==> src/rtl/analyzer_pkg.sv <==
// -----------------------------------------------------------------------------
// analyzer_pkg
// Shared definitions for the logic-analyzer capture controller:
//   - state encoding of the capture FSM (registered, 3 bits)
//   - constants used to clamp the runtime pre/post configuration
// No ports (package).
// -----------------------------------------------------------------------------
package analyzer_pkg;

    localparam int STATE_W = 3;

    typedef enum logic [STATE_W-1:0] {
        S_IDLE      = 3'd0,
        S_ARM       = 3'd1,
        S_PRE_FILL  = 3'd2,
        S_WAIT_TRIG = 3'd3,
        S_POST      = 3'd4
    } state_t;

    // Shortest post-trigger window: the trigger sample on its own.
    localparam int POST_MIN = 1;

    // Sample RAM depth for a given address width; the largest legal
    // post-trigger window equals one full buffer.
    function automatic int unsigned depth_of(input int unsigned addr_w);
        return 32'd1 << addr_w;
    endfunction

endpackage

==> src/rtl/trigger_stage_seq.sv <==
// -----------------------------------------------------------------------------
// trigger_stage_seq
// N-stage sequential trigger. Holds the current stage index and evaluates only
// that stage's comparator hit; at most one advance per enabled sample. A hit
// on the last stage is reported as final_hit and the index holds there.
// Ports:
//   clock, reset_n  clock / async active-low reset
//   clear           return to stage 0 (start of a capture)
//   enable          a sample is being evaluated this cycle
//   stage_hit       per-stage comparator match
//   stage           current stage index
//   final_hit       last stage matched this cycle (the trigger)
// -----------------------------------------------------------------------------
module trigger_stage_seq #(
    parameter int STAGES = 2,
    parameter int STG_W  = 3
) (
    input  logic              clock,
    input  logic              reset_n,
    input  logic              clear,
    input  logic              enable,
    input  logic [STAGES-1:0] stage_hit,
    output logic [STG_W-1:0]  stage,
    output logic              final_hit
);

    localparam logic [STG_W-1:0] LAST  = STG_W'(STAGES - 1);
    localparam logic [STG_W-1:0] ONE_S = STG_W'(1);

    logic cur_hit;
    logic is_last;

    // Mux out the current stage's hit without a variable-width bit select.
    always_comb begin
        cur_hit = 1'b0;
        for (int i = 0; i < STAGES; i++) begin
            if (stage == STG_W'(i)) begin
                cur_hit = stage_hit[i];
            end
        end
    end

    assign is_last   = (stage == LAST);
    assign final_hit = enable && cur_hit && is_last;

    always_ff @(posedge clock or negedge reset_n) begin
        if (!reset_n) begin
            stage <= '0;
        end else if (clear) begin
            stage <= '0;
        end else if (enable && cur_hit && !is_last) begin
            stage <= stage + ONE_S;
        end
    end

endmodule

==> src/rtl/analyzer_capture_ctrl.sv <==
// -----------------------------------------------------------------------------
// analyzer_capture_ctrl
// Capture controller for the logic analyzer. Arms on a start request
// (released start begins the capture), pre-fills the circular sample RAM,
// runs the sequential trigger, then writes the post-trigger window and
// pulses done. abort returns to idle from any active state and pulses aborted.
// Optional build macro ANALYZER_TRIG_TIMEOUT_EN adds a trigger timeout
// (parameter TMO_W, input timeout_limit, sticky output timed_out).
// Ports:
//   clock, reset_n        clock / async active-low reset
//   start, abort          host arm request (level) / cancel (level, priority)
//   sample_en             one strobe per sample
//   stage_hit             per-stage trigger comparator match
//   pre_count, post_count runtime window sizes, latched at arm
//   idle/running/triggered  state flags
//   stage                 current trigger stage
//   wr_en, wr_addr        sample RAM write port
//   trig_addr             address of the trigger sample
//   done, aborted         one-cycle completion pulses
// -----------------------------------------------------------------------------
//   state       | meaning
//   ------------+-----------------------------------------------------------
//   S_IDLE      | waiting for start; results held for readback
//   S_ARM       | config latched, waiting for start to be released
//   S_PRE_FILL  | writing the minimum pre-trigger history, hits ignored
//   S_WAIT_TRIG | writing samples while the stage sequencer runs
//   S_POST      | writing the post-trigger window
// -----------------------------------------------------------------------------
module analyzer_capture_ctrl
    import analyzer_pkg::*;
#(
    parameter int ADDR_W = 10,
    parameter int STAGES = 2,
    parameter int STG_W  = 3
`ifdef ANALYZER_TRIG_TIMEOUT_EN
    , parameter int TMO_W = 16
`endif
) (
    input  logic              clock,
    input  logic              reset_n,
    input  logic              start,
    input  logic              abort,
    input  logic              sample_en,
    input  logic [STAGES-1:0] stage_hit,
    input  logic [ADDR_W-1:0] pre_count,
    input  logic [ADDR_W:0]   post_count,
`ifdef ANALYZER_TRIG_TIMEOUT_EN
    input  logic [TMO_W-1:0]  timeout_limit,
    output logic              timed_out,
`endif
    output logic              idle,
    output logic              running,
    output logic              triggered,
    output logic [STG_W-1:0]  stage,
    output logic              wr_en,
    output logic [ADDR_W-1:0] wr_addr,
    output logic [ADDR_W-1:0] trig_addr,
    output logic              done,
    output logic              aborted
);

    localparam logic [ADDR_W:0]   POST_MAX = (ADDR_W + 1)'(depth_of(ADDR_W));
    localparam logic [ADDR_W:0]   POST_LO  = (ADDR_W + 1)'(POST_MIN);
    localparam logic [ADDR_W:0]   ONE_P    = (ADDR_W + 1)'(1);
    localparam logic [ADDR_W-1:0] ONE_A    = ADDR_W'(1);

    state_t state, state_nxt;

    logic [ADDR_W-1:0] pre_q, pre_cnt;
    logic [ADDR_W:0]   post_q, post_cnt, post_clamp;
    logic              arm_take, seq_clear, seq_en;
    logic              final_hit, trig_fire, trig_take;
    logic              pre_last, post_last;

    // pre_count already fits below the buffer depth; only post needs clamping.
    always_comb begin
        post_clamp = post_count;
        if (post_count == '0) begin
            post_clamp = POST_LO;
        end else if (post_count > POST_MAX) begin
            post_clamp = POST_MAX;
        end
    end

    assign arm_take  = (state == S_IDLE) && start && !abort;
    assign seq_clear = (state == S_ARM) && !start && !abort;
    assign seq_en    = (state == S_WAIT_TRIG) && sample_en && !abort;
    assign trig_take = (state == S_WAIT_TRIG) && trig_fire && !abort;

    // Leave pre-fill on the write that completes the window, so exactly
    // pre_q samples precede the first trigger-eligible sample. A zero window
    // still spends one cycle here.
    assign pre_last  = (pre_cnt == pre_q) || (wr_en && ((pre_cnt + ONE_A) == pre_q));
    assign post_last = (post_cnt == post_q);

    assign wr_en = sample_en && ((state == S_PRE_FILL) || (state == S_WAIT_TRIG) ||
                                 ((state == S_POST) && !post_last));

    assign idle      = (state == S_IDLE);
    assign running   = (state == S_PRE_FILL) || (state == S_WAIT_TRIG);
    assign triggered = (state == S_POST);
    assign done      = (state == S_POST) && post_last && !abort;
    assign aborted   = abort && (state != S_IDLE);

    trigger_stage_seq #(
        .STAGES (STAGES),
        .STG_W  (STG_W)
    ) u_seq (
        .clock     (clock),
        .reset_n   (reset_n),
        .clear     (seq_clear),
        .enable    (seq_en),
        .stage_hit (stage_hit),
        .stage     (stage),
        .final_hit (final_hit)
    );

`ifdef ANALYZER_TRIG_TIMEOUT_EN
    localparam logic [TMO_W-1:0] ONE_T = TMO_W'(1);

    logic [TMO_W-1:0] tmo_cnt;
    logic             tmo_fire;

    assign tmo_fire = (state == S_WAIT_TRIG) && sample_en && !abort &&
                      (timeout_limit != '0) && ((tmo_cnt + ONE_T) == timeout_limit);
    assign trig_fire = final_hit || tmo_fire;

    always_ff @(posedge clock or negedge reset_n) begin
        if (!reset_n) begin
            tmo_cnt   <= '0;
            timed_out <= 1'b0;
        end else begin
            if (arm_take) begin
                timed_out <= 1'b0;
            end else if (tmo_fire) begin
                timed_out <= 1'b1;
            end
            if (seq_clear) begin
                tmo_cnt <= '0;
            end else if ((state == S_WAIT_TRIG) && sample_en) begin
                tmo_cnt <= tmo_cnt + ONE_T;
            end
        end
    end
`else
    assign trig_fire = final_hit;
`endif

    always_ff @(posedge clock or negedge reset_n) begin
        if (!reset_n) begin
            state <= S_IDLE;
        end else begin
            state <= state_nxt;
        end
    end

    always_comb begin
        state_nxt = state;
        case (state)
            S_IDLE:      if (start && !abort) state_nxt = S_ARM;
            S_ARM:       if (!start)          state_nxt = S_PRE_FILL;
            S_PRE_FILL:  if (pre_last)        state_nxt = S_WAIT_TRIG;
            S_WAIT_TRIG: if (trig_fire)       state_nxt = S_POST;
            S_POST:      if (post_last)       state_nxt = S_IDLE;
            default:                          state_nxt = S_IDLE;
        endcase
        if (abort && (state != S_IDLE)) begin
            state_nxt = S_IDLE;
        end
    end

    always_ff @(posedge clock or negedge reset_n) begin
        if (!reset_n) begin
            pre_q     <= '0;
            post_q    <= '0;
            pre_cnt   <= '0;
            post_cnt  <= '0;
            wr_addr   <= '0;
            trig_addr <= '0;
        end else begin
            if (arm_take) begin
                pre_q  <= pre_count;
                post_q <= post_clamp;
            end
            if (seq_clear) begin
                wr_addr  <= '0;
                pre_cnt  <= '0;
                post_cnt <= '0;
            end else begin
                // Natural wrap of wr_addr gives the circular buffer.
                if (wr_en) begin
                    wr_addr <= wr_addr + ONE_A;
                end
                if ((state == S_PRE_FILL) && wr_en) begin
                    pre_cnt <= pre_cnt + ONE_A;
                end
                // The trigger sample is the first post-window sample.
                if (trig_take) begin
                    post_cnt  <= ONE_P;
                    trig_addr <= wr_addr;
                end else if ((state == S_POST) && wr_en) begin
                    post_cnt <= post_cnt + ONE_P;
                end
            end
        end
    end

endmodule

==> config.mk <==
export PLATFORM = asap7
export DESIGN_NAME = analyzer_capture_ctrl
export DESIGN_NICKNAME = d
export VERILOG_FILES = /design/src/rtl/analyzer_pkg.sv /design/src/rtl/trigger_stage_seq.sv /design/src/rtl/analyzer_capture_ctrl.sv
export SDC_FILE = /design/constraint.sdc
export NUM_CORES = 1
export LEC_CHECK = 0
export BUFFER_PORTS_ARGS = -buffer_cell BUFx4_ASAP7_75t_R
export CAP_MARGIN = 20
export CORE_MARGIN = 1.5
export CORE_UTILIZATION = 45
export CORNER = BC
export DETAILED_ROUTE_END_ITERATION = 10
export MAX_ROUTING_LAYER = M5
export PLACE_DENSITY = 0.77
export SYNTH_ARGS = -nofsm -noshare
export SYNTH_HDL_FRONTEND = slang
export SYNTH_HIERARCHICAL = 1
export SYNTH_MINIMUM_KEEP_SIZE = 0
export SYNTH_SLANG_ARGS = --single-unit
==> constraint.sdc <==
# times in ps, capacitances in fF
create_clock -name clock -period 321 [get_ports clock]
set_input_delay 32.1 -clock clock [delete_from_list [all_inputs] [get_ports clock]]
set_output_delay 32.1 -clock clock [all_outputs]
set_load 5 [all_outputs]
==> impl_results.md, run 1 <==
* NetSw at about 0.46 mW
* Final Core Density at around 57%
* CTS tree: done
* Detail-routed via count per cell at 6.40
* Worst setup EP type: register
* Ys Warns at 33
* Crit Path Category: register to register
* Post-placement cell count at 568
* RSZ-0062 raised after global routing: false
* Most frequent cells in the layout: DFFASRHQNx1 (68), TIEHIx1 (68), BUFx4 (65)
* Total gr overflow at 0
* Post-synthesis compound-gate area fraction at about an eighth
* Starting density of the core at 46.4%
* Remaining antenna violation count at 0
* Root Buffer: BUFx4
* Antenna cells at 0
* Non-Filler Instances at between 500 and 600
* Post-synthesis xor/xnor area fraction at between 10% and 20%
* Dpl ws at around 36 ps
* RR Startpoint: post_cnt[1]$_DFFE_PN0P_
* Rel. slew slack at 51.9%
* Die height at roughly 14 µm
* Worst r2r path cells at 8
* R2R Path End: post_cnt[9]$_DFFE_PN0P_
* Adder-cell share of the synthesized area at 0%
* Final Critical Period at 289 ps
* Top cells by area, synth: DFFASRHQNx1 (47%), XNOR2x2 (8.7%), AND3x1 (4.1%)
* Cts bufs inserted at 9
* Maximum vdd drop at approximately 7600 µV
* Area of the die at a little under 200 µm²
* FMAX at ~3500 MHz
* Post-CTS resize count at 0
* Share of layout cells above drive strength 1 at about a third
* Largest area contributor in the netlist: DFFASRHQNx1
* Clock share of power at a little under a fifth
* Combinational power share at a little under half
* Worst Hold Slack at -0.711 ps
* Register-to-register setup slack at between 30 and 40 ps
* Initial DRC Count at 78
* Worst-path clk slew at 18 ps
* FFs w/ async S/R, synth at 100%
* Leak at 35.1 nW
* Clk sinks at 68
* Number of global-route vias before repair at between 3000 and 4000
* Via count at 3754
* Max-slew violation count at 0
* Setup_tns at 0 ps
* Routed wire length at 1020 µm
* Switching share of power at about 37%
* DR WL/cell at between 1.5 and 2 µm
* Final net count at between 500 and 600
* Clock Path Buffers at 2
* Detail Placement HPWL at approximately 770 µm
* Hold crit path type: primary input to asynchronous set/reset pin
* Num rows at 40
* Required @ worst endpoint at 355 ps
* Final setup viols at 0
* Top FF cell, synth: DFFASRHQNx1
* Largest net degree at the start of global routing at 69
* Run status: finished with violations
* RePlAce Congestion at between 0.6 and 0.7
* Post-route DRC at 0
* Share of the synthesized area in the top cell type at a little under half
* Fillers at just over 600
* H-tree depth at 3
* Setup ws final at between 30 and 40 ps
* Mapped Cells at approximately 370
* Netlist Area Pre-Place at 55.2 µm²
* Ports at 57
* GRT Resource Usage Total at 8.27%
* Clock Latency Late Sink at around 47 ps
* Clk_skew at approximately 3.4 ps
* Die Width at 14.1 µm
* Wire length of the first global-routing pass at around 1600 µm
* # port buffers at 56
* Core footprint at about 120 µm²
* Hold Vio Cnt, Final at 2
* Largest family of logic cells by synthesized area: simple AND/OR/NAND/NOR gates
* Area grow syn2layout at 22.4%
* Failing checks: negative hold slack
* Power density cells at 18600 nW/µm²
* Mean Syn Cell Area at 0.148 µm²
* Arr. time, crit path at around 320 ps
* DR pass1 iterations at 4
* Sequential area share after synthesis at 46.7%
* Sequential share of power at between 30% and 40%
* Simple-gate share of the synthesized area at between 20% and 30%
* Flops & latches, synth at between 60 and 70
* Worst Tran Pin Value at 154 ps
* Maxcap violations at 0
* Critical path peak fanout at 6
* Distinct cells, synth at 34
* Final Cycle Share at about nine tenths
* Worst setup SP type: register
* Cell-internal power at roughly 0.79 mW
final cells by class:
cell class	instances	area [µm²]	share of cell area (%)
Tie cell	68	2.97	4.40
Tap cell	80	2.33	3.45
Clock buffer	13	1.47	2.18
Timing Repair Buffer	68	6.72	9.95
Inverter	46	2.03	3.00
Clock inverter	3	0.233	0.345
Multi-Input combinational cell	241	26.0	38.5
Sequential cell	68	25.8	38.2
per-layer routing:
metal	routed length, µm	track usage, %	up-vias
M7	0	-	-
M6	0	-	0
M5	33	1.87	0
M4	75	2.00	38
M3	488	11.9	197
M2	423	15.5	2100
M1	-	-	1419
metrics by stage:
stage          power [mW]  instance area [µm²]  hold WS (ps)
2_1_floorplan       0.930                 58.1          15.2
3_3_place_gp         1.02                 65.6          39.7
3_5_place_dp         1.03                 65.6          39.8
4_1_cts              1.26                 67.3          1.31
5_1_grt              1.29                 67.5        0.0463
6_report             1.25                 67.5        -0.711
kinds of logic after synthesis:
kind of cell    Yosys count
compound gates           63
xor+xnor                 40
buf+inv                  62
flops                    68
other cells               2
simple gates            138
what timing repair did:
action                                 in CTS  in global routing
setup buffers                               0                  0
hold buffers                                0                  3
endpoints found under the hold margin       0                  3
synthesized netlist by cell type, types with 2 or more instances:
library cell / instances
OR2x2: 9
TIEHIx1: 2
OR4x1: 10
AO22x1: 5
DFFASRHQNx1: 68
XNOR2x2: 30
AND4x2: 2
AND2x2: 16
AOI21x1: 2
BUFx2: 12
NOR2x1: 18
OA21x2: 12
BUFx3: 3
OA211x2: 6
AND3x1: 26
OR3x1: 22
AND4x1: 4
INVx1: 45
NAND2x1: 24
XOR2x2: 9
OAI21x1: 17
AO21x1: 19
worst max path at each step:
stage / slack (ps) / to / from
2_1_floorplan: 35 / post_cnt[9]$_DFFE_PN0P_ / post_cnt[1]$_DFFE_PN0P_
5_1_grt: 26 / post_cnt[9]$_DFFE_PN0P_ / post_cnt[5]$_DFFE_PN0P_
6_report: 32 / post_cnt[9]$_DFFE_PN0P_ / post_cnt[1]$_DFFE_PN0P_
3_5_place_dp: 36 / post_cnt[9]$_DFFE_PN0P_ / post_cnt[5]$_DFFE_PN0P_
3_3_place_gp: 39 / post_cnt[9]$_DFFE_PN0P_ / post_cnt[5]$_DFFE_PN0P_
4_1_cts: 34 / post_cnt[9]$_DFFE_PN0P_ / post_cnt[5]$_DFFE_PN0P_
power by group through the flow:
stage                     combinational (mW)  clock (mW)  sequential [mW]
after floorplan                        0.502           0            0.428
after global placement                 0.575           0            0.443
after detailed placement               0.581           0            0.444
after CTS                              0.583       0.235            0.438
after global routing                   0.606       0.244            0.443
final                                  0.584       0.232            0.438
sequential cells by signal, indices dropped and copies added (netlist names):
name	flops
pre_q	10
post_cnt	11
u_seq/stage	3
state	3
trig_addr	10
pre_cnt	10
post_q	11
wr_addr	10
worst max-delay path, cell delays in order (launching register included):
cell and delay [ps]:
DFFASRHQNx1 57, XNOR2x2 30, AND4x2 14, AO31x2 16
OR5x1 35, OR5x2 49, OR3x2 33, XOR2x2 26
AND2x2 14
Power figures use the tool's default switching activity.
==> run 2: changes to the inputs <==
Settings changed: CORE_MARGIN 1.5 to 1.
Clock period 321 ps to 290 ps, I/O delays scaled along.
==> impl_results.md, run 2 (synthesis results as in run 1) <==
* Run status: completed
* Starting density of the core at 46.4%
* Hold Vio Cnt, Final at 0
* Clock Latency Late Sink at around 47 ps
* Leak at ~37 nW
* Largest net degree at the start of global routing at a little under 70
* DR WL M4 at approximately 100 µm
* Worst setup EP type: register
* Die Width at 13.1 µm
* Num rows at 40
* Area grow syn2layout at 25.8%
* M2 Wirelength at 391 µm
* CTS tree: done
* FMAX at ~3600 MHz
* Core footprint at about 120 µm²
* Cell-internal power at 0.915 mW
* RSZ-0062 raised after global routing: false
* Arr. time, crit path at roughly 300 ps
* Critical path peak fanout at 4
* Crit Path Category: register to register
* Final setup viols at 0
* Worst Hold Slack at approximately 1.5 ps
* Maxcap violations at 0
* Clock share of power at between 20% and 30%
* Maximum vdd drop at between 8000 and 9000 µV
* Worst Path Buf+Inv at 0
* R2R Path End: post_cnt[9]$_DFFE_PN0P_
* CTS Hold Buffers Added at 13
* Area of the die at approximately 170 µm²
* Routed wire length at roughly 1000 µm
* H-tree depth at 3
* Final net count at 550
* Post-CTS setup buffer count at 0
* Ports at 57
* Die height at about 13 µm
* Share of layout cells above drive strength 1 at between 30% and 40%
* Finished Cell Area at 69.4 µm²
* Clock Path Buffers at 2
* # port buffers at between 50 and 60
* Clk_skew at between 3 and 4 ps
* Biggest registers after layout: post_cnt x11, post_q x11
* Slowest CP cell: DFFASRHQNx1
* Setup_tns at 0 ps
* Post-route DRC at 0
* Critical path's top delay family: simple AND/OR/NAND/NOR gates
* Remaining antenna violation count at 0
* Clk sinks at between 60 and 70
* Dpl cell area at roughly 66 µm²
* Worst r2r path cells at 8
* DR WL/cell at between 1.5 and 2 µm
* Initial DRC Count at 54
* Cts bufs inserted at 9
* Combinational power share at between 40% and 50%
* Final Critical Period at around 280 ps
* Top routing layer in use: M5
* NetSw at roughly 0.5 mW
* Register-to-register setup slack at 15 ps
* Worst setup SP type: register
* GRT Resource Usage Total at 10.0%
* Final Cycle Share at 94.8%
* DR pass1 iterations at 3
* RePlAce Congestion at ~0.64
* Post-CTS resize count at 0
* Switching share of power at roughly 36%
* Fillers at just over 600
* Power density cells at roughly 21000 nW/µm²
* Rel. slew slack at 46.7%
* Crit-path cells: XNOR2x2, AND4x2, AO31x2, OR5x1, OR5x2, OR3x2, XOR2x2, AND2x2
* Worst-path clk slew at approximately 17 ps
* Most frequent cells in the layout: DFFASRHQNx1 (68), TIEHIx1 (68), BUFx4 (65)
* Wire length of the first global-routing pass at about 1700 µm
* Crit path largest cell delay at about 54 ps
* Post-placement cell count at between 500 and 600
* Required @ worst endpoint at 323 ps
* Number of global-route vias before repair at about 3700
* DR WL M3 at approximately 500 µm
* Hold crit path type: primary input to asynchronous set/reset pin
* Total gr overflow at 0
* Sequential share of power at approximately a third
* Max-slew violation count at 0
* Via count at roughly 3800
* RR Startpoint: post_cnt[6]$_DFFE_PN0P_
* Worst Tran Pin Value at ~170 ps
* Antenna cells at 0
* Root Buffer: BUFx4
* Final Core Density at ~58%
* Non-Filler Instances at roughly 610
* Detail-routed via count per cell at 6.32
* Detail Placement HPWL at 761 µm
-- run 2: metrics by stage --
stage | worst slack (ps) | total power, mW
after detailed placement | 20.5 | 1.14
after floorplan | 3.82 | 1.03
final | 15.0 | 1.43
after global routing | 9.99 | 1.47
after CTS | 17.6 | 1.43
after global placement | 22.9 | 1.13
-- run 2: metal layers --
metal | GRT usage, % | vias to the layer above
M1 | - | 1459
M2 | 17.6 | 2132
M3 | 15.3 | 213
M4 | 2.76 | 32
M5 | 2.26 | 0
M6 | - | 0
M7 | - | -
-- run 2: worst max path at each step --
stage / start / end / cells after the start
3_5_place_dp: post_cnt[6]$_DFFE_PN0P_ / post_cnt[7]$_DFFE_PN0P_ / 9
5_1_grt: post_cnt[0]$_DFFE_PN0P_ / post_cnt[7]$_DFFE_PN0P_ / 9
6_report: post_cnt[6]$_DFFE_PN0P_ / post_cnt[9]$_DFFE_PN0P_ / 8
3_3_place_gp: post_cnt[6]$_DFFE_PN0P_ / post_cnt[7]$_DFFE_PN0P_ / 9
2_1_floorplan: post_cnt[1]$_DFFE_PN0P_ / post_cnt[9]$_DFFE_PN0P_ / 8
4_1_cts: post_cnt[0]$_DFFE_PN0P_ / post_cnt[7]$_DFFE_PN0P_ / 9
-- run 2: power by group through the flow --
stage / logic [mW] / registers (mW) / clock network, mW
final: 0.658 / 0.481 / 0.287
after global routing: 0.684 / 0.487 / 0.300
after CTS: 0.657 / 0.481 / 0.288
after detailed placement: 0.652 / 0.488 / 0
after global placement: 0.647 / 0.487 / 0
after floorplan: 0.556 / 0.473 / 0
-- run 2: area by class of cell --
| cell class | count | area (µm²) | area share [%] |
|---|---|---|---|
| tie cells | 68 | 2.97 | 4.29 |
| clock buffers | 14 | 1.81 | 2.61 |
| multi-input cells | 241 | 26.0 | 37.5 |
| inverters | 46 | 2.03 | 2.92 |
| clock inverters | 2 | 0.160 | 0.231 |
| well taps | 80 | 2.33 | 3.36 |
| flip-flops and latches | 68 | 25.8 | 37.1 |
| repair buffers | 88 | 8.31 | 12.0 |
==> run 3: changes to the inputs <==
Settings changed: SETUP_SLACK_MARGIN set to 20.0.
==> impl_results.md, run 3 (synthesis results as in run 1) <==
* Run status: completed
* Final net count at 560
* CTS tree: done
* Routed wire length at approximately 1000 µm
* Largest net degree at the start of global routing at just under 70
* Required @ worst endpoint at roughly 320 ps
* Clock Path Buffers at 2
* Setup_tns at 0 ps
* Worst-path clk slew at ~16 ps
* Share of layout cells above drive strength 1 at roughly 38%
* Arr. time, crit path at between 200 and 300 ps
* Final Critical Period at around 270 ps
* Ports at 57
* Crit Path Category: register to register
* Num rows at 40
* GRT Resource Usage Total at 9.78%
* Area of the die at 171 µm²
* Hold crit path type: primary input to asynchronous set/reset pin
* Rel. slew slack at 53.1%
* # port buffers at 56
* Crit path largest cell delay at around 50 ps
* Cts bufs inserted at 9
* Clock Latency Late Sink at roughly 46 ps
* Root Buffer: BUFx4
* Worst setup SP type: register
* Die Width at 13.1 µm
* Final setup viols at 0
* RSZ-0062 raised after global routing: false
* Worst setup EP type: register
* Critical path peak fanout at 5
* Detail Placement HPWL at between 700 and 800 µm
* Clk sinks at 68
* Via count at 3795
* Hold Vio Cnt, Final at 0
* Leak at between 30 and 40 nW
* Biggest registers after layout: post_cnt x11, post_q x11
* Initial DRC Count at 57
* Starting density of the core at 46.4%
* Core footprint at ~120 µm²
* FMAX at between 3000 and 4000 MHz
* Power density cells at 19800 nW/µm²
* Maxcap violations at 0
* Fillers at a little over 600
* H-tree depth at 3
* Area grow syn2layout at 26.4%
* Remaining antenna violation count at 0
* Antenna cells at 0
* Maximum vdd drop at around 9300 µV
* Max-slew violation count at 0
* Most frequent cells in the layout: DFFASRHQNx1 (68), TIEHIx1 (68), BUFx4 (65)
* Detail-routed via count per cell at roughly 6
* Crit-path cells: XNOR2x2, AND4x2, AO31x2, OR5x1, OR5x2, BUFx6f, OR3x1, NAND2x1, AND3x1
* Die height at between 10 and 15 µm
* RePlAce Congestion at around 0.63
* DR WL/cell at 1.64 µm
* Slowest CP cell: DFFASRHQNx1
* Post-route DRC at 0
* Final Core Density at roughly three fifths
* Post-CTS resize count at 0
* Number of global-route vias before repair at roughly 3600
* Total gr overflow at 0
* Wire length of the first global-routing pass at between 1500 and 2000 µm
* Final Cycle Share at around nine tenths
* Worst Tran Pin Value at roughly 150 ps
* Clk_skew at between 2 and 3 ps
* DR pass1 iterations at 4
[run 3: what timing repair did]
item	CTS	global route
setup buffers	3	7
pin swaps	1	0
setup endpoints to repair	1	3
endpoints found under the hold margin	13	3
hold buffers	13	1
[run 3: final cells by class]
cell class,count,area (µm²),share of cell area [%]
multi-input combinational,241,26.0,37.3
sequential,68,25.8,36.9
timing repair buffer,98,9.24,13.2
tie,68,2.97,4.26
tap,80,2.33,3.34
inverter,46,2.03,2.90
clock buffer,11,1.27,1.82
clock inverter,2,0.146,0.209
[run 3: stage by stage]
| step | setup slack (ps) | cells | total power, mW | hold WS (ps) | instance area, µm² |
|---|---|---|---|---|---|
| 2_1_floorplan | 10.6 | 439 | 1.03 | 12.1 | 58.1 |
| 3_3_place_gp | 19.5 | 577 | 1.14 | 39.0 | 66.4 |
| 3_5_place_dp | 16.2 | 577 | 1.14 | 39.3 | 66.4 |
| 4_1_cts | 21.8 | 606 | 1.37 | 5.07 | 69.1 |
| 5_1_grt | 20.6 | 614 | 1.43 | 4.25 | 69.8 |
| 6_report | 25.0 | 614 | 1.38 | 6.29 | 69.8 |
[run 3: per-layer routing]
metal / vias to the layer above / GRT usage, % / routed length [µm]
M4: 36 / 2.36 / 97
M1: 1476 / - / -
M3: 173 / 14.2 / 482
M7: - / - / 0
M5: 0 / 3.02 / 38
M2: 2110 / 17.4 / 391
M6: 0 / - / 0
[run 3: worst paths after layout]
path | from | endpoint | slack, ps | depth (start not counted)
setup reg to reg | post_cnt[8]$_DFFE_PN0P_ | post_cnt[7]$_DFFE_PN0P_ | 25 | 9
hold / removal | reset_n | trig_addr[8]$_DFFE_PN0P_ | 6 | 2
max in group asynchronous | reset_n | post_cnt[9]$_DFFE_PN0P_ | 238 | 2
hold reg to reg | post_q[9]$_DFFE_PN0P_ | post_q[9]$_DFFE_PN0P_ | 40 | 1
setup / recovery | post_cnt[8]$_DFFE_PN0P_ | post_cnt[7]$_DFFE_PN0P_ | 25 | 9
min in group clock | post_count[10] | post_q[10]$_DFFE_PN0P_ | 7 | 2
[run 3: critical path: cells and delay by family, from the launching register on]
family	cells	cell delay [ps]
flops	1	50
xor+xnor	1	29
compound gates	1	16
simple gates	6	139
buf+inv	1	17
[run 3: power breakdown]
| group | switching, mW | internal [mW] |
|---|---|---|
| Clock | 0.120 | 0.108 |
| Sequential | 0.0897 | 0.386 |
| Combinational | 0.295 | 0.381 |
